Note: the PDK is modified. The flow below ran on IHP SG13G2 with a modified .lib file, in which the cells' delays, pin capacitances and power were randomly rescaled. The results are therefore not those of the original IHP SG13G2. The other PDK files (.lef, .gds, wire RC) are unchanged.

==> src/rtl/gray_bin_counter_n.sv <==
// WIDTH-bit up/down counter with per-cycle binary/Gray output encoding, parallel load,
// wrap-or-saturate policy, and registered terminal-count and overflow flags.
module gray_bin_counter_n #(
    parameter int WIDTH = 3,
    parameter bit WRAP  = 1'b1
) (
    input  logic             clk,
    input  logic             reset,
    input  logic             en,
    input  logic             dir,
    input  logic             mode,
    input  logic             load,
    input  logic [WIDTH-1:0] load_val,
    output logic [WIDTH-1:0] count,
    output logic             tc,
    output logic             ovf
);

    localparam logic [WIDTH-1:0] MAX_IDX  = {WIDTH{1'b1}};
    localparam logic [WIDTH-1:0] ZERO_IDX = {WIDTH{1'b0}};

    function automatic logic [WIDTH-1:0] bin2gray(input logic [WIDTH-1:0] b);
        return b ^ (b >> 1);
    endfunction

    // Each binary bit is the XOR of all Gray bits at or above it.
    function automatic logic [WIDTH-1:0] gray2bin(input logic [WIDTH-1:0] g);
        logic [WIDTH-1:0] b;
        b[WIDTH-1] = g[WIDTH-1];
        for (int i = WIDTH - 2; i >= 0; i--) begin
            b[i] = b[i+1] ^ g[i];
        end
        return b;
    endfunction

    logic [WIDTH-1:0] idx_r;
    logic [WIDTH-1:0] idx_n_s;
    logic             ovf_n_s;
    logic [WIDTH-1:0] count_r;
    logic             tc_r;
    logic             ovf_r;

    // Next binary index and overflow: load beats enable; steps past an end wrap or block.
    always_comb begin
        idx_n_s = idx_r;
        ovf_n_s = 1'b0;
        if (load) begin
            if (mode) begin
                idx_n_s = gray2bin(load_val);
            end else begin
                idx_n_s = load_val;
            end
        end else if (en) begin
            if (dir) begin
                if (idx_r == MAX_IDX) begin
                    ovf_n_s = 1'b1;
                    if (WRAP) begin
                        idx_n_s = ZERO_IDX;
                    end else begin
                        idx_n_s = idx_r;
                    end
                end else begin
                    idx_n_s = idx_r + {{(WIDTH-1){1'b0}}, 1'b1};
                end
            end else begin
                if (idx_r == ZERO_IDX) begin
                    ovf_n_s = 1'b1;
                    if (WRAP) begin
                        idx_n_s = MAX_IDX;
                    end else begin
                        idx_n_s = idx_r;
                    end
                end else begin
                    idx_n_s = idx_r - {{(WIDTH-1){1'b0}}, 1'b1};
                end
            end
        end else begin
            idx_n_s = idx_r;
        end
    end

    // State and encoded output registers; outputs reflect the index after this edge.
    always_ff @(posedge clk) begin
        if (!reset) begin
            idx_r   <= ZERO_IDX;
            count_r <= ZERO_IDX;
            tc_r    <= 1'b0;
            ovf_r   <= 1'b0;
        end else begin
            idx_r   <= idx_n_s;
            count_r <= mode ? bin2gray(idx_n_s) : idx_n_s;
            tc_r    <= dir ? (idx_n_s == MAX_IDX) : (idx_n_s == ZERO_IDX);
            ovf_r   <= ovf_n_s;
        end
    end

    assign count = count_r;
    assign tc    = tc_r;
    assign ovf   = ovf_r;

endmodule

==> config.mk <==
export PLATFORM = ihp-sg13g2
export DESIGN_NAME = gray_bin_counter_n
export DESIGN_NICKNAME = d
export VERILOG_FILES = /design/src/rtl/gray_bin_counter_n.sv
export SDC_FILE = /design/constraint.sdc
export NUM_CORES = 1
export LEC_CHECK = 0
export BUFFER_PORTS_ARGS = -buffer_cell sg13g2_buf_2
export CELL_PAD_IN_SITES_DETAIL_PLACEMENT = 0
export CELL_PAD_IN_SITES_GLOBAL_PLACEMENT = 1
export CORE_AREA = 25 25 88 91
export DETAILED_ROUTE_END_ITERATION = 7
export DIE_AREA = 0 0 113 116
export LIB_FILES = /design/modified/sg13g2_stdcell_typ_1p20V_25C.lib
export PLACE_DENSITY = 0.48
export SLEW_MARGIN = 10
export SYNTH_ARGS = -nofsm -noshare
export SYNTH_HDL_FRONTEND = slang
export SYNTH_SLANG_ARGS = --single-unit
export TNS_END_PERCENT = 5
==> constraint.sdc <==
create_clock -name clk -period 1.4 [get_ports clk]
set_input_delay 0.21 -clock clk [delete_from_list [all_inputs] [get_ports clk]]
set_output_delay 0.21 -clock clk [all_outputs]
set_load 0.01 [all_outputs]
==> ihp-sg13g2_excerpts/config.mk <==
# From ihp-sg13g2/config.mk (excerpt)
# A value set with ?= is a default, which the design's own settings replace.
export DONT_USE_CELLS += \
sg13g2_lgcp_1 \
sg13g2_sighold \
sg13g2_slgcp_1 \
sg13g2_dfrbp_2
export CORE_MARGIN ?= 17.5
export PLACE_DENSITY ?= 0.65
export MIN_ROUTING_LAYER    ?= Metal2
export MAX_ROUTING_LAYER    ?= Metal5
==> ihp-sg13g2_excerpts/tech.lef <==
# From ihp-sg13g2/lef/sg13g2_tech.lef (excerpt)
LAYER Metal2
  TYPE ROUTING ;
  DIRECTION VERTICAL ;
  PITCH 0.48 ;
  WIDTH 0.20 ;
END Metal2
LAYER Metal3
  TYPE ROUTING ;
  DIRECTION HORIZONTAL ;
  PITCH 0.42 ;
  WIDTH 0.20 ;
END Metal3
LAYER Metal4
  TYPE ROUTING ;
  DIRECTION VERTICAL ;
  PITCH 0.48 ;
  WIDTH 0.20 ;
END Metal4
LAYER Metal5
  TYPE ROUTING ;
  DIRECTION HORIZONTAL ;
  PITCH 0.42 ;
  WIDTH 0.20 ;
END Metal5
# From ihp-sg13g2/lef/sg13g2_stdcell.lef (excerpt)
SITE CoreSite
  CLASS CORE ;
  SIZE 0.48 BY 3.78 ;
END CoreSite
==> ihp-sg13g2_excerpts/setRC.tcl <==
# From ihp-sg13g2/setRC.tcl (excerpt)
# kohm/um and pF/um, for estimates until the routed wires are extracted.
set_layer_rc -layer Metal2 -resistance 2.53519E-03 -capacitance 1.69121E-04
set_layer_rc -layer Metal3 -resistance 1.54329E-03 -capacitance 1.82832E-04
set_layer_rc -layer Metal4 -resistance 6.31424E-04 -capacitance 1.66454E-04
set_layer_rc -layer Metal5 -resistance 6.84051E-04 -capacitance 8.57431E-05
set_wire_rc -signal -resistance 2.07259E-03 -capacitance 1.73072E-04
set_wire_rc -clock -resistance 2.48603E-03 -capacitance 1.44812E-04
==> ihp-sg13g2_excerpts/modified/cells.lib <==
/* modified .lib (not the original values) */
/* Excerpt of the modified library that the flow read. It holds, for a selection of cell families,
   the type with the most total area after synthesis of run 1. Some cells of the worst setup path
   after layout of run 1 are included. Delay tables are given for some arcs of that path, cut to the
   rows and columns near its slews and loads. Where several tables fit an arc's edges, the slowest
   sets its delay; tables that set no delay on this path are left out. The other tables are samples,
   cut to their first index points. Other cells, attributes and tables are omitted. */
/* /design/modified/sg13g2_stdcell_typ_1p20V_25C.lib (modified) */
library (sg13g2_stdcell_typ_1p20V_25C) {
  delay_model : table_lookup;
  capacitive_load_unit (1,pf);
  leakage_power_unit : "1pW";
  time_unit : "1ns";
  voltage_unit : "1V";
  nom_voltage : 1.2;
  power_lut_template (POWER_7x7ds1) {
    variable_1 : input_transition_time;
    variable_2 : total_output_net_capacitance;
  }
  lu_table_template (TIMING_DELAY_7x7ds1) {
    variable_1 : input_net_transition;
    variable_2 : total_output_net_capacitance;
  }
  power_lut_template (passive_POWER_7x1ds1) {
    variable_1 : input_transition_time;
  }
  cell (sg13g2_a21oi_1) {
    area : 9.072;
    pin (Y) {
      direction : "output";
      function : "!((A1*A2)+B1)";
      timing () {
        related_pin : "A1";
        timing_sense : negative_unate;
        timing_type : combinational;
        cell_rise (TIMING_DELAY_7x7ds1) {
          index_1 ("0.0186, 0.0966, 0.174");
          index_2 ("0.001, 0.0234");
          values ( \
            "0.0562922, 0.214444", \
            "0.0871774, 0.253394", \
            "0.104084, 0.286142" \
          );
        }
      }
    }
    pin (A1) {
      direction : "input";
      capacitance : 0.0036167;
    }
    pin (A2) {
      direction : "input";
      capacitance : 0.00365939;
    }
    pin (B1) {
      direction : "input";
      capacitance : 0.00345395;
    }
  }
  cell (sg13g2_a221oi_1) {
    area : 14.5152;
    cell_leakage_power : 116.813;
    pin (Y) {
      direction : "output";
      function : "!((A1*A2)+(B1*B2)+C1)";
    }
    pin (A1) {
      direction : "input";
      capacitance : 0.00355986;
    }
    pin (A2) {
      direction : "input";
      capacitance : 0.00360296;
    }
    pin (B1) {
      direction : "input";
      capacitance : 0.00350944;
    }
    pin (B2) {
      direction : "input";
      capacitance : 0.00362471;
    }
    pin (C1) {
      direction : "input";
      capacitance : 0.00342708;
    }
  }
  cell (sg13g2_and2_1) {
    area : 9.072;
    cell_leakage_power : 67.4289;
    pin (X) {
      direction : "output";
      function : "(A*B)";
    }
    pin (A) {
      direction : "input";
      capacitance : 0.00305107;
    }
    pin (B) {
      direction : "input";
      capacitance : 0.00304334;
    }
  }
  cell (sg13g2_and3_1) {
    area : 12.7008;
    pin (X) {
      direction : "output";
      function : "(A*B*C)";
      timing () {
        related_pin : "A";
        timing_sense : positive_unate;
        timing_type : combinational;
        cell_fall (TIMING_DELAY_7x7ds1) {
          index_1 ("0.0186, 0.0966, 0.174");
          index_2 ("0.001, 0.0234");
          values ( \
            "0.0693808, 0.134964", \
            "0.109303, 0.176579", \
            "0.134897, 0.204087" \
          );
        }
      }
    }
    pin (A) {
      direction : "input";
      capacitance : 0.00304286;
    }
    pin (B) {
      direction : "input";
      capacitance : 0.00301729;
    }
    pin (C) {
      direction : "input";
      capacitance : 0.00302698;
    }
  }
  cell (sg13g2_buf_1) {
    area : 7.2576;
    cell_leakage_power : 76.1187;
    pin (X) {
      direction : "output";
      function : "A";
      timing () {
        related_pin : "A";
        timing_sense : positive_unate;
        timing_type : combinational;
        cell_rise (TIMING_DELAY_7x7ds1) {
          index_1 ("0.0186, 0.0966");
          index_2 ("0.001, 0.0234");
          values ( \
            "0.0656052, 0.152216", \
            "0.109526, 0.196981" \
          );
        }
      }
    }
    pin (A) {
      direction : "input";
      capacitance : 0.00298767;
    }
  }
  cell (sg13g2_dfrbpq_1) {
    area : 48.9888;
    cell_leakage_power : 239.943;
    pin (Q) {
      direction : "output";
      function : "IQ";
    }
    pin (CLK) {
      direction : "input";
      capacitance : 0.0034621;
      internal_power () {
        rise_power (passive_POWER_7x1ds1) {
          index_1 ("0.0186, 0.0966");
          values ( \
            "0.00695948, 0.00671611" \
          );
        }
      }
    }
    pin (D) {
      direction : "input";
      capacitance : 0.00177452;
    }
    pin (RESET_B) {
      direction : "input";
      capacitance : 0.00635832;
    }
    ff (IQ,IQN) {
      clear : "RESET_B'";
      clocked_on : "CLK";
      next_state : "D";
    }
  }
  cell (sg13g2_dfrbpq_2) {
    area : 50.8032;
    pin (Q) {
      direction : "output";
      function : "IQ";
      timing () {
        related_pin : "CLK";
        timing_sense : non_unate;
        timing_type : rising_edge;
        cell_fall (TIMING_DELAY_7x7ds1) {
          index_1 ("0.0186, 0.0966, 0.174");
          index_2 ("0.001, 0.0468");
          values ( \
            "0.226843, 0.31167", \
            "0.277947, 0.362677", \
            "0.312376, 0.397098" \
          );
        }
      }
    }
    pin (CLK) {
      direction : "input";
      capacitance : 0.00347382;
    }
    pin (D) {
      direction : "input";
      capacitance : 0.0017791;
    }
    pin (RESET_B) {
      direction : "input";
      capacitance : 0.0064134;
    }
    ff (IQ,IQN) {
      clear : "RESET_B'";
      clocked_on : "CLK";
      next_state : "D";
    }
  }
  cell (sg13g2_inv_1) {
    area : 5.4432;
    cell_leakage_power : 30.2415;
    pin (Y) {
      direction : "output";
      function : "!(A)";
      timing () {
        related_pin : "A";
        timing_sense : negative_unate;
        timing_type : combinational;
        cell_rise (TIMING_DELAY_7x7ds1) {
          index_1 ("0.0186, 0.0966, 0.174");
          index_2 ("0.001, 0.0234");
          values ( \
            "0.0289962, 0.119705", \
            "0.0561651, 0.179604", \
            "0.0697376, 0.227052" \
          );
        }
      }
    }
    pin (A) {
      direction : "input";
      capacitance : 0.00312552;
    }
  }
  cell (sg13g2_mux2_1) {
    area : 18.144;
    cell_leakage_power : 98.5356;
    pin (X) {
      direction : "output";
      function : "(!S*A0)+(S*A1)";
      timing () {
        related_pin : "A0";
        timing_sense : positive_unate;
        timing_type : combinational;
        cell_rise (TIMING_DELAY_7x7ds1) {
          index_1 ("0.0186, 0.0966, 0.174");
          index_2 ("0.001, 0.0234, 0.039");
          values ( \
            "0.109645, 0.207655, 0.269261", \
            "0.158932, 0.257404, 0.319144", \
            "0.192472, 0.292183, 0.354121" \
          );
        }
      }
    }
    pin (A0) {
      direction : "input";
      capacitance : 0.00308641;
    }
    pin (A1) {
      direction : "input";
      capacitance : 0.00320192;
    }
    pin (S) {
      direction : "input";
      capacitance : 0.00560584;
    }
  }
  cell (sg13g2_nand4_1) {
    area : 10.8864;
    cell_leakage_power : 72.3417;
    pin (Y) {
      direction : "output";
      function : "!(A*B*C*D)";
      timing () {
        related_pin : "A";
        timing_sense : negative_unate;
        timing_type : combinational;
        cell_rise (TIMING_DELAY_7x7ds1) {
          index_1 ("0.0186, 0.0966");
          index_2 ("0.001, 0.0234, 0.039");
          values ( \
            "0.0272544, 0.0907524, 0.133989", \
            "0.0525253, 0.133998, 0.17854" \
          );
        }
      }
    }
    pin (A) {
      direction : "input";
      capacitance : 0.00272748;
    }
    pin (B) {
      direction : "input";
      capacitance : 0.00285982;
    }
    pin (C) {
      direction : "input";
      capacitance : 0.00287762;
    }
    pin (D) {
      direction : "input";
      capacitance : 0.00284937;
    }
  }
  cell (sg13g2_nor2_1) {
    area : 7.2576;
    cell_leakage_power : 53.9003;
    pin (Y) {
      direction : "output";
      function : "!(A+B)";
      timing () {
        related_pin : "A";
        timing_sense : negative_unate;
        timing_type : combinational;
        cell_rise (TIMING_DELAY_7x7ds1) {
          index_1 ("0.0186, 0.0966");
          index_2 ("0.001, 0.0234, 0.039");
          values ( \
            "0.0385921, 0.159084, 0.24168", \
            "0.0603618, 0.187717, 0.270591" \
          );
        }
      }
      internal_power () {
        related_pin : "B";
        rise_power (POWER_7x7ds1) {
          index_1 ("0.0186, 0.0966");
          index_2 ("0.001, 0.0234");
          values ( \
            "0.00133116, 0.00158014", \
            "0.00128145, 0.00142919" \
          );
        }
      }
    }
    pin (A) {
      direction : "input";
      capacitance : 0.00316231;
    }
    pin (B) {
      direction : "input";
      capacitance : 0.00303582;
    }
  }
  cell (sg13g2_o21ai_1) {
    area : 9.072;
    cell_leakage_power : 62.0536;
    pin (Y) {
      direction : "output";
      function : "!((A1+A2)*B1)";
      timing () {
        related_pin : "A1";
        timing_sense : negative_unate;
        timing_type : combinational;
        cell_rise (TIMING_DELAY_7x7ds1) {
          index_1 ("0.0186, 0.0966, 0.174");
          index_2 ("0.001, 0.0234");
          values ( \
            "0.0614942, 0.205737", \
            "0.0877204, 0.235549", \
            "0.104773, 0.261064" \
          );
        }
      }
    }
    pin (A1) {
      direction : "input";
      capacitance : 0.00441673;
    }
    pin (A2) {
      direction : "input";
      capacitance : 0.00437619;
    }
    pin (B1) {
      direction : "input";
      capacitance : 0.00420462;
    }
  }
  cell (sg13g2_or3_1) {
    area : 12.7008;
    pin (X) {
      direction : "output";
      function : "(A+B+C)";
      timing () {
        related_pin : "A";
        timing_sense : positive_unate;
        timing_type : combinational;
        cell_fall (TIMING_DELAY_7x7ds1) {
          index_1 ("0.0186, 0.0966, 0.174, 0.3294");
          index_2 ("0.001, 0.0234");
          values ( \
            "0.208755, 0.326417", \
            "0.251158, 0.369063", \
            "0.280758, 0.400521", \
            "0.324397, 0.449221" \
          );
        }
      }
    }
    pin (A) {
      direction : "input";
      capacitance : 0.00256829;
    }
    pin (B) {
      direction : "input";
      capacitance : 0.00250235;
    }
    pin (C) {
      direction : "input";
      capacitance : 0.00237905;
    }
  }
  cell (sg13g2_or4_1) {
    area : 14.5152;
    cell_leakage_power : 83.153;
    pin (X) {
      direction : "output";
      function : "(A+B+C+D)";
      internal_power () {
        related_pin : "D";
        rise_power (POWER_7x7ds1) {
          index_1 ("0.0186, 0.0966, 0.174");
          index_2 ("0.001, 0.0234");
          values ( \
            "0.00396077, 0.00427157", \
            "0.00381003, 0.00404848", \
            "0.00376895, 0.00394413" \
          );
        }
      }
    }
    pin (A) {
      direction : "input";
      capacitance : 0.00256197;
    }
    pin (B) {
      direction : "input";
      capacitance : 0.00247218;
    }
    pin (C) {
      direction : "input";
      capacitance : 0.00243975;
    }
    pin (D) {
      direction : "input";
      capacitance : 0.00235847;
    }
  }
  cell (sg13g2_tiehi) {
    area : 7.2576;
    cell_leakage_power : 44.7109;
    pin (L_HI) {
      direction : "output";
      function : "1";
    }
  }
  cell (sg13g2_xor2_1) {
    area : 14.5152;
    cell_leakage_power : 79.4713;
    pin (X) {
      direction : "output";
      function : "(A^B)";
      timing () {
        related_pin : "B";
        timing_sense : positive_unate;
        timing_type : combinational;
        when : "!A";
        cell_fall (TIMING_DELAY_7x7ds1) {
          index_1 ("0.0186, 0.0966");
          index_2 ("0.001, 0.0234");
          values ( \
            "0.102825, 0.180183", \
            "0.142466, 0.221658" \
          );
        }
      }
    }
    pin (A) {
      direction : "input";
      capacitance : 0.00729649;
    }
    pin (B) {
      direction : "input";
      capacitance : 0.00652222;
    }
  }
}
(results with the modified .lib)
Use of the excerpt's cells after synthesis of run 1:

Instances and area
* dfrbpq_1: count 7, area of all instances 342.9 um^2
* nor2_1: count 6, area of all instances 43.5 um^2
* or4_1: count 3, area of all instances 43.5 um^2
* and2_1: count 4, area of all instances 36.3 um^2
* a221oi_1: count 2, area of all instances 29.0 um^2
* xor2_1: count 2, area of all instances 29.0 um^2
* a21oi_1: count 3, area of all instances 27.2 um^2
* inv_1: count 5, area of all instances 27.2 um^2
* and3_1: count 2, area of all instances 25.4 um^2
* mux2_1: count 1, area of all instances 18.1 um^2
* or3_1: count 1, area of all instances 12.7 um^2
* nand4_1: count 1, area of all instances 10.9 um^2
* o21ai_1: count 1, area of all instances 9.1 um^2
* buf_1: count 1, area of all instances 7.3 um^2
* tiehi: count 1, area of all instances 7.3 um^2
* types not in the excerpt (9): count 17, area of all instances 177.8 um^2
* total: count 57, area of all instances 847.3 um^2

Slew, load and delay along the final worst setup path of run 1:

With extracted wires. A load is pins plus wire; the timer also models wire resistance, so a delay can differ from the table's value at that load.

* path kind: register to register
* clock arrival at the launching flip-flop: 0.2109 ns

Arc by arc
* dfrbpq_2: pins CLK->Q, edge in and out rise->fall, input wire delay 0.0000 ns, input slew 0.0701 ns, load capacitance 0.0308 pF, cell delay 0.3152 ns, output arrival 0.5261 ns
* xor2_1: pins B->X, edge in and out fall->fall, input wire delay 0.0006 ns, input slew 0.0812 ns, load capacitance 0.0090 pF, cell delay 0.1627 ns, output arrival 0.6894 ns
* and3_1: pins A->X, edge in and out fall->fall, input wire delay 0.0001 ns, input slew 0.1024 ns, load capacitance 0.0080 pF, cell delay 0.1323 ns, output arrival 0.8218 ns
* or4_1: pins C->X, edge in and out fall->fall, input wire delay 0.0000 ns, input slew 0.0423 ns, load capacitance 0.0138 pF, cell delay 0.3508 ns, output arrival 1.1727 ns
* or3_1: pins A->X, edge in and out fall->fall, input wire delay 0.0002 ns, input slew 0.1198 ns, load capacitance 0.0045 pF, cell delay 0.2783 ns, output arrival 1.4512 ns
* a21oi_1: pins A1->Y, edge in and out fall->rise, input wire delay 0.0000 ns, input slew 0.0598 ns, load capacitance 0.0041 pF, cell delay 0.0947 ns, output arrival 1.5460 ns

* arrival time: 1.5460 ns
* required time: 1.4287 ns
* path slack: -0.1173 ns

(results with the modified .lib)
==> results.sh, run 1 <==
export IMPL_worstPathArrival_ns=1.55
export IMPL_skew_ns=0.004196
export IMPL_synth_cell_types=24
export IMPL_max_clock_freq_mhz=659.1
export IMPL_crit_start="idx_r[0]"
export IMPL_cts_tree="done"
export IMPL_ant_nets=0
export IMPL_p_leak_nw=133.1
export IMPL_synth_area_leaders="dfrbpq_1, nor2_1, or4_1"
export IMPL_p_clk_share_pct=25.3
export IMPL_fanout_violations=0
export IMPL_seqPwrFrac_pct=49.4
export IMPL_drive_gt1_share_pct=21.00
export IMPL_drt_first_pass_iters=4
export IMPL_rr_startpoint="idx_r[0]"
export IMPL_p_switching_mw=0.1140
export IMPL_synth_top_area_cell="dfrbpq_1"
export IMPL_vias=509
export IMPL_violations="setup timing"
export IMPL_nWellTaps=0
export IMPL_hp_class="in2reg"
export IMPL_p_per_area_nw_per_um2=313.9
export IMPL_min_period_over_period_pct=108.4
export IMPL_r2r_cells=5
export IMPL_synth_top_area_share_pct=40.47
export IMPL_fin_ws_ns=-0.1173
export IMPL_crit_end="count[1]"
export IMPL_synth_cells=57
export IMPL_drc=0
export IMPL_cp_start_kind="flip-flop"
export IMPL_clk_pin_slew_ns=0.07
export IMPL_area_growth_pct=43.47
export IMPL_yosys_warnings=1
export IMPL_status="finished with violations"
export IMPL_fin_nets=110
export IMPL_max_stage_delay_ns=0.35
export IMPL_root_buffer="buf_2"
export IMPL_tightestPinTransition_ns=0.2299
export IMPL_slew_viol_final=0
export IMPL_setup_tns_ns=-0.2843
export IMPL_drv_cap=0
export IMPL_p_comb_share_pct=25.3
export IMPL_ys_seq_area_share_pct=40.47
export IMPL_antenna_found_initial=0
export IMPL_p_int_mw=0.2674
export IMPL_crit_path_end_kind="flip-flop"
export IMPL_r2r_end="count[1]"
export IMPL_gr_total_overflow=0
export IMPL_wl_per_cell_um=18.34
export IMPL_cp_required_ns=1.43
export IMPL_slew_limit_headroom_pct=90.83
export IMPL_reg2reg_setup_slack_ns=-0.12
export IMPL_hold_violations=0
export IMPL_grt_max_degree=8
export IMPL_cts_sinks=7
export IMPL_switching_share_pct=29.88
export IMPL_fp_dieH_um=116
export IMPL_fin_hold_ws_ns=0.3437
export IMPL_die_w_um=113
export IMPL_critical_path_class="reg2reg"
export IMPL_min_period_ns=1.517
export IMPL_via_per_inst=5.090
export IMPL_cp_slowest_cell="or4_1"
export IMPL_routed_wl_mm=1.834
export IMPL_grt_first_pass_wirelength_mm=2.937
export IMPL_ys_ff_latch=7
export IMPL_gr_usage_all_layers_pct=2.074
export IMPL_clkLatencyLatePin_ns=0.21
export IMPL_gp_congestion=0.4772
export IMPL_synth_area_sq_um=847.3
export IMPL_path_cells="xor2_1 -> and3_1 -> or4_1 -> or3_1 -> a21oi_1"
export IMPL_diodes=0
export IMPL_initialDrtViolationCount=20
export IMPL_hpwl_mm=1.516
export IMPL_post_route_util_pct=30.32
export IMPL_nFillCells=291
export IMPL_cts_buffers=3
export IMPL_pin_count=14
export IMPL_ir_drop_uv=1232
export IMPL_avgSynthCellArea_sq_um=14.87
export IMPL_setup_viol=3
export IMPL_htree_levels=1
export IMPL_io_buffers=13
export IMPL_start_util_pct=21.13
export IMPL_design_die_area_sq_um=13110
export IMPL_grt_pass1_vias=517
export IMPL_rows=17
export IMPL_pre_cts_ws_ns=-0.1922
export IMPL_core_area_sq_um=4010
export IMPL_rsz0062_at_grt="true"
export IMPL_cts_buffer_depth=2
export IMPL_worst_path_max_fanout=6
export IMPL_postCtsHoldBufs=0
==> Yosys cell counts <==
| cell | count |
|---|---|
| dfrbpq_1 | 7 |
| nor2_1 | 6 |
| inv_1 | 5 |
| and2_1 | 4 |
| a21oi_1 | 3 |
| nor2b_1 | 3 |
| nor3_1 | 3 |
| nor4_1 | 3 |
| or4_1 | 3 |
| a21o_1 | 2 |
| a221oi_1 | 2 |
| and3_1 | 2 |
| and4_1 | 2 |
| xor2_1 | 2 |
| a22oi_1 | 1 |
| buf_1 | 1 |
| mux2_1 | 1 |
| nand2_1 | 1 |
| nand2b_1 | 1 |
| nand3_1 | 1 |
| nand4_1 | 1 |
| o21ai_1 | 1 |
| or3_1 | 1 |
| tiehi | 1 |
==> cells in the final DEF, fill, tap and decap left out, types with 2 or more instances in the layout <==
cell and count:
a21o_1 2, a21oi_1 2, a221oi_1 2, and2_1 4, and3_1 2, and4_1 2, buf_1 19, buf_2 18
dfrbpq_1 6, inv_1 5, nor2_1 6, nor2b_1 3, nor3_1 3, nor4_1 3, or4_1 3, tiehi 7
xor2_1 2
==> metal layers <==
layer   vias up  routed length [um]  track usage [%]  part of all wire [%]
Metal2      216                1042            5.274                    57
Metal3        4                 788            3.219                    43
Metal4        0                   3                0                  0.16
Metal5        -                   0                0                     0
Metal1      289                   -                -                     -
==> cell families after synthesis <==
kind of cell / Yosys count / share of synthesized area (%)
AOI/OAI and AO/OA: 9 / 11.99
xor gates and xnor gates: 2 / 3.426
buffers and inverters: 6 / 4.069
DFF: 7 / 40.47
muxes: 1 / 2.141
other: 1 / 0.8566
and+or+nand+nor: 31 / 37.05
==> what timing repair did <==
| item | in CTS | in global routing |
|---|---|---|
| pin swaps | 6 | 0 |
| gates resized for setup | 1 | 1 |
| setup buffers | 5 | 0 |
| setup endpoints to repair | 4 | 3 |
| hold endpoints to repair | 0 | 0 |
==> area by class of cell <==
class | instances | area (sq um) | share of cell area (%)
multi-input combinational | 43 | 468.1 | 38.51
sequential | 7 | 344.7 | 28.36
timing repair buffer | 34 | 288.5 | 23.73
tie | 7 | 50.80 | 4.179
clock buffer | 4 | 36.29 | 2.985
inverter | 5 | 27.22 | 2.239
==> through the flow <==
stage	power (mW)	cell area [sq um]	cells
after global placement	0.2813	1134	91
final	0.3816	1216	100
after floorplan	0.2359	890.9	63
after detailed placement	0.2815	1134	91
after global routing	0.4080	1216	100
after CTS	0.3840	1210	100
==> worst max-delay path, delay by kind of cell (launching register included) <==
family | cells | cell delay, ns
DFF | 1 | 0.32
AOI/OAI and AO/OA | 1 | 0.09
xor gates and xnor gates | 1 | 0.16
and+or+nand+nor | 3 | 0.76
==> registers in the layout, indices dropped and copies added (netlist names) <==
name and flops:
idx_r 3, tc 1, ovf 1, count 2
==> power by group through the flow <==
stage / logic [mW] / registers (mW) / clock network, mW
after global placement: 0.0889 / 0.192 / 0
after global routing: 0.110 / 0.190 / 0.108
final: 0.0965 / 0.188 / 0.0967
after CTS: 0.0964 / 0.189 / 0.0990
after floorplan: 0.0433 / 0.193 / 0
after detailed placement: 0.0898 / 0.192 / 0
==> worst min path at each step <==
stage | start | end | slack (ns) | cells past startpoint
floorplan | load | ovf | 0.28 | 1
finish | reset | idx_r[2] | 0.34 | 3
detailed placement | count[0] | count[0] | 0.53 | 1
global placement | count[0] | count[0] | 0.53 | 1
CTS | reset | idx_r[2] | 0.33 | 3
global route | reset | idx_r[2] | 0.36 | 3
Power figures use the tool's default switching activity.
==> inputs of run 2 (changes only) <==
--- a/config.mk
+++ b/config.mk
@@ -8,9 +8,10 @@
 export BUFFER_PORTS_ARGS = -buffer_cell sg13g2_buf_2
 export CELL_PAD_IN_SITES_DETAIL_PLACEMENT = 0
 export CELL_PAD_IN_SITES_GLOBAL_PLACEMENT = 1
-export CORE_AREA = 25 25 88 91
+export CORE_AREA = 22 22 85 88
+export CTS_BUF_LIST = sg13g2_buf_4 sg13g2_buf_8
 export DETAILED_ROUTE_END_ITERATION = 7
-export DIE_AREA = 0 0 113 116
+export DIE_AREA = 0 0 107 110
 export LIB_FILES = /design/modified/sg13g2_stdcell_typ_1p20V_25C.lib
 export PLACE_DENSITY = 0.48
 export SLEW_MARGIN = 10
(results with the modified .lib)
==> results.sh, run 2 (same netlist as run 1, synthesis figures left out) <==
export IMPL_initialDrtViolationCount=36
export IMPL_r2r_end="count[1]"
export IMPL_routed_wl_mm=1.808
export IMPL_post_route_util_pct=30.00
export IMPL_root_buffer="buf_4"
export IMPL_largest_reg_flops=3
export IMPL_area_growth_pct=43.04
export IMPL_violations="setup timing"
export IMPL_postPlaceCellArea_sq_um=1136
export IMPL_pin_count=14
export IMPL_tightestPinTransition_ns=0.2552
export IMPL_antenna_found_initial=0
export IMPL_fin_total_pwr_mw=0.4009
export IMPL_wl_per_cell_um=18.45
export IMPL_fin_area_sq_um=1212
export IMPL_cts_tree="done"
export IMPL_fanout_violations=0
export IMPL_min_period_ns=1.503
export IMPL_fin_ws_ns=-0.1034
export IMPL_cts_sinks=7
export IMPL_io_buffers=13
export IMPL_critical_path_class="reg2reg"
export IMPL_setup_tns_ns=-0.1879
export IMPL_min_to="ovf"
export IMPL_fin_nets=108
export IMPL_rsz0062_at_grt="true"
export IMPL_skew_ns=0.001741
export IMPL_fin_hold_ws_ns=0.3197
export IMPL_clk_pin_slew_ns=0.05
export IMPL_start_util_pct=20.97
export IMPL_metal2_length_mm=1.080
export IMPL_status="finished with violations"
export IMPL_rows=17
export IMPL_max_clock_freq_mhz=665.2
export IMPL_fp_dieH_um=110
export IMPL_drv_cap=0
export IMPL_vias=501
export IMPL_drive_gt1_share_pct=21.43
export IMPL_setup_viol=3
export IMPL_clkLatencyLatePin_ns=0.22
export IMPL_metal3WireLength_um=715
export IMPL_diodes=0
export IMPL_grt_max_degree=8
export IMPL_grt_pass1_vias=568
export IMPL_cts_buffers=3
export IMPL_nWellTaps=0
export IMPL_slew_viol_final=0
export IMPL_ant_nets=0
export IMPL_ir_drop_uv=622.5
export IMPL_layout_commonest_cell="buf_1"
export IMPL_final_cell_mix="buf_1, buf_2, tiehi"
export IMPL_core_area_sq_um=4041
export IMPL_min_from="load"
export IMPL_hpwl_mm=1.477
export IMPL_dr_wl_metal4_um=12
export IMPL_regMostFlops="idx_r"
export IMPL_gp_congestion=0.4838
export IMPL_r2r_cells=5
export IMPL_gr_total_overflow=0
export IMPL_hold_violations=0
export IMPL_htree_levels=1
export IMPL_rr_startpoint="idx_r[0]"
export IMPL_worst_path_max_fanout=6
export IMPL_hold_depth=3
export IMPL_dp_cells=91
export IMPL_drc=0
export IMPL_design_die_area_sq_um=11770
export IMPL_pre_cts_ws_ns=-0.1855
export IMPL_p_per_area_nw_per_um2=330.8
export IMPL_die_w_um=107
export IMPL_via_per_inst=5.112
export IMPL_crit_path_end_kind="flip-flop"
export IMPL_min_period_over_period_pct=107.4
export IMPL_worstPathArrival_ns=1.55
export IMPL_cp_required_ns=1.44
export IMPL_reg2reg_setup_slack_ns=-0.10
export IMPL_drt_first_pass_iters=4
export IMPL_cts_buffer_depth=2
export IMPL_p_leak_nw=135.0
export IMPL_finalNonFillerCells=98
export IMPL_hp_class="in2reg"
export IMPL_cp_start_kind="flip-flop"
export IMPL_grt_first_pass_wirelength_mm=3.168
export IMPL_gr_usage_all_layers_pct=2.453
export IMPL_slew_limit_headroom_pct=89.82
run 2: cell types whose count changed in the layout (fill, tap and decap cells not counted), sizes merged:
cell,delta
buf,-3
inv,+1
run 2: worst max-delay path, cell delays in order, from the launching register on:
cell and delay [ns]:
dfrbpq_2 0.30, xor2_1 0.16, and3_1 0.12, or4_1 0.37
or3_1 0.29, a21oi_1 0.09
run 2: layer usage:
layer / GRT usage [%] / share of wire, % / up-vias
Metal5: 0 / 0 / -
Metal4: 0 / 0.66 / 0
Metal3: 3.662 / 40 / 6
Metal2: 6.454 / 60 / 210
Metal1: - / - / 285
run 2: layout make-up:
class | count | area, sq um
Fill cell | 293 | 2829
Multi-Input combinational cell | 43 | 462.7
Sequential cell | 7 | 346.6
Timing Repair Buffer | 32 | 275.8
Tie cell | 7 | 50.80
Clock buffer | 3 | 43.55
Inverter | 5 | 27.22
Clock inverter | 1 | 5.443
run 2: timing repair:
item                                    in CTS  in global routing
endpoints found under the setup margin       3                  3
resized for setup                            1                  1
hold buffers                                 0                  0
pin swaps                                    2                  5
hold endpoints to repair                     0                  0
setup buffers                                1                  2
run 2: power by group:
group	internal [mW]	switching, mW
combinational	0.0395	0.0533
sequential	0.183	0.00700
clock	0.0644	0.0535
run 2: worst max-delay path by stage:
stage / end / depth (start not counted) / start / slack, ns
after floorplan: tc / 5 / load_val[2] / -0.01
after global placement: count[1] / 6 / load / -0.19
after detailed placement: count[1] / 6 / load / -0.19
after CTS: count[1] / 5 / idx_r[0] / -0.1
after global routing: tc / 6 / idx_r[0] / -0.19
final: count[1] / 5 / idx_r[0] / -0.10
==> inputs of run 3 (changes only) <==
--- a/config.mk
+++ b/config.mk
@@ -6,14 +6,12 @@
 export NUM_CORES = 1
 export LEC_CHECK = 0
 export BUFFER_PORTS_ARGS = -buffer_cell sg13g2_buf_2
-export CELL_PAD_IN_SITES_DETAIL_PLACEMENT = 0
-export CELL_PAD_IN_SITES_GLOBAL_PLACEMENT = 1
 export CORE_AREA = 22 22 85 88
 export CTS_BUF_LIST = sg13g2_buf_4 sg13g2_buf_8
 export DETAILED_ROUTE_END_ITERATION = 7
 export DIE_AREA = 0 0 107 110
 export LIB_FILES = /design/modified/sg13g2_stdcell_typ_1p20V_25C.lib
-export PLACE_DENSITY = 0.48
+export PLACE_DENSITY = 0.39
 export SLEW_MARGIN = 10
 export SYNTH_ARGS = -nofsm -noshare
 export SYNTH_HDL_FRONTEND = slang
(results with the modified .lib)
==> results.sh, run 3 (same netlist as run 1, synthesis figures left out) <==
export IMPL_cp_slowest_cell="or4_1"
export IMPL_cp_start_kind="flip-flop"
export IMPL_critical_path_class="reg2reg"
export IMPL_fin_total_pwr_mw=0.4009
export IMPL_crit_top_cell="a221oi_1"
export IMPL_status="finished with violations"
export IMPL_worstPathArrival_ns=1.53
export IMPL_drv_cap=0
export IMPL_max_clock_freq_mhz=677.9
export IMPL_crit_path_end_kind="flip-flop"
export IMPL_rsz0062_at_grt="true"
export IMPL_fin_nets=109
export IMPL_gr_total_overflow=0
export IMPL_drive_gt1_share_pct=20.20
export IMPL_crit_family="simple AND/OR/NAND/NOR gates"
export IMPL_grt_pass1_vias=525
export IMPL_largest_reg_flops=3
export IMPL_cts_buffers=3
export IMPL_p_per_area_nw_per_um2=332.3
export IMPL_ant_nets=0
export IMPL_antenna_found_initial=0
export IMPL_grt_max_degree=9
export IMPL_hp_class="in2reg"
export IMPL_violations="setup timing"
export IMPL_nFillCells=292
export IMPL_min_period_ns=1.475
export IMPL_crit_buf_inv=1
export IMPL_io_buffers=13
export IMPL_cts_sinks=7
export IMPL_fanout_violations=0
export IMPL_via_per_inst=4.949
export IMPL_design_die_area_sq_um=11770
export IMPL_skew_ns=0.001580
export IMPL_rows=17
export IMPL_fin_ws_ns=-0.07519
export IMPL_metal2_length_um=998
export IMPL_dp_cells=90
export IMPL_initialDrtViolationCount=16
export IMPL_pin_count=14
export IMPL_routed_wl_mm=1.734
export IMPL_layout_commonest_cell="buf_1"
export IMPL_p_leak_nw=135.0
export IMPL_hpwl_mm=1.453
export IMPL_start_util_pct=20.97
export IMPL_nWellTaps=0
export IMPL_fp_dieH_um=110
export IMPL_grt_first_pass_wirelength_mm=2.800
export IMPL_cp_required_ns=1.45
export IMPL_path_cells="and2_1 -> a221oi_1 -> a221oi_1 -> buf_2 -> or4_1 -> a21oi_2"
export IMPL_regMostFlops="idx_r"
export IMPL_slew_viol_final=0
export IMPL_gp_congestion=0.4789
export IMPL_die_w_um=107
export IMPL_hold_violations=0
export IMPL_setup_viol=3
export IMPL_finalNonFillerCells=99
export IMPL_max_stage_delay_ns=0.36
export IMPL_drc=0
export IMPL_cts_tree="done"
export IMPL_tightestPinTransition_ns=0.2228
export IMPL_min_period_over_period_pct=105.4
export IMPL_cts_buffer_depth=2
export IMPL_drt_first_pass_iters=2
export IMPL_diodes=0
export IMPL_dr_wl_metal4_um=0
export IMPL_slew_limit_headroom_pct=91.11
export IMPL_ir_drop_uv=1034
export IMPL_worst_path_max_fanout=5
export IMPL_clkLatencyLatePin_ns=0.23
export IMPL_metal3WireLength_um=735
export IMPL_gr_usage_all_layers_pct=2.192
export IMPL_vias=490
export IMPL_core_area_sq_um=4041
export IMPL_wl_per_cell_um=17.52
export IMPL_clk_pin_slew_ns=0.05
export IMPL_final_cell_mix="buf_1, buf_2, tiehi"
export IMPL_htree_levels=1
export IMPL_area_growth_pct=42.40
export IMPL_root_buffer="buf_4"
-- run 3: cell types whose count changed in the layout (fill, tap and decap cells not counted), sizes merged --
cell | previous run | this run
buf | 35 | 36
-- run 3: final cells by class --
class                      count  area [sq um]  share of cell area, %
clock inverter                 1         5.443                 0.4511
sequential                     7         346.6                  28.72
tie                            7         50.80                  4.211
multi-input combinational     43         468.1                  38.80
inverter                       5         27.22                  2.256
timing repair buffer          33         264.9                  21.95
clock buffer                   3         43.55                  3.609
-- run 3: worst paths after layout --
path	start	endpoint	slack, ns	cells after the start
hold reg to reg	idx_r[1]	ovf	0.62	4
setup reg to reg	idx_r[1]	tc	-0.08	6
setup / recovery	idx_r[1]	tc	-0.08	6
hold / removal	reset	idx_r[2]	0.34	3
-- run 3: report_power, final --
part	internal [mW]	switching, mW
logic	0.0387	0.0538
registers	0.183	0.00718
clock network	0.0644	0.0537
total	0.286	0.115
-- run 3: worst reg2reg max path, stage delays in order, from the launching register on --
cell and delay, ns:
dfrbpq_2 0.28, and2_1 0.11, a221oi_1 0.21, a221oi_1 0.10, buf_2 0.17, or4_1 0.36
a21oi_2 0.08
-- run 3: per-stage QoR --
stage               instance area, sq um  TNS (ns)  hold slack, ns  utilization [%]  setup slack, ns
floorplan                          890.9  -0.02675          0.2838                -         -0.01406
global placement                    1110   -0.5902          0.5281            27.48          -0.2221
detailed placement                  1110   -0.5110          0.5268            27.48          -0.1985
CTS                                 1201   -0.1230          0.3296            29.73         -0.06236
global route                        1207   -0.4280          0.3731            29.86          -0.1924
finish                              1207   -0.1421          0.3446            29.86         -0.07519
-- run 3: routing by layer --
metal | share of wire, % | global-route usage (%)
Metal5 | 0 | 0
Metal4 | 0 | 0
Metal3 | 42 | 3.408
Metal2 | 58 | 5.596
-- run 3: what timing repair did --
action                                  4_1_cts  5_1_grt
gates cloned                                  0        0
gates resized for setup                       2        1
hold endpoints to repair                      0        0
hold buffers                                  0        0
setup buffers                                 5        0
endpoints found under the setup margin        4        4
pin swaps                                     4        4
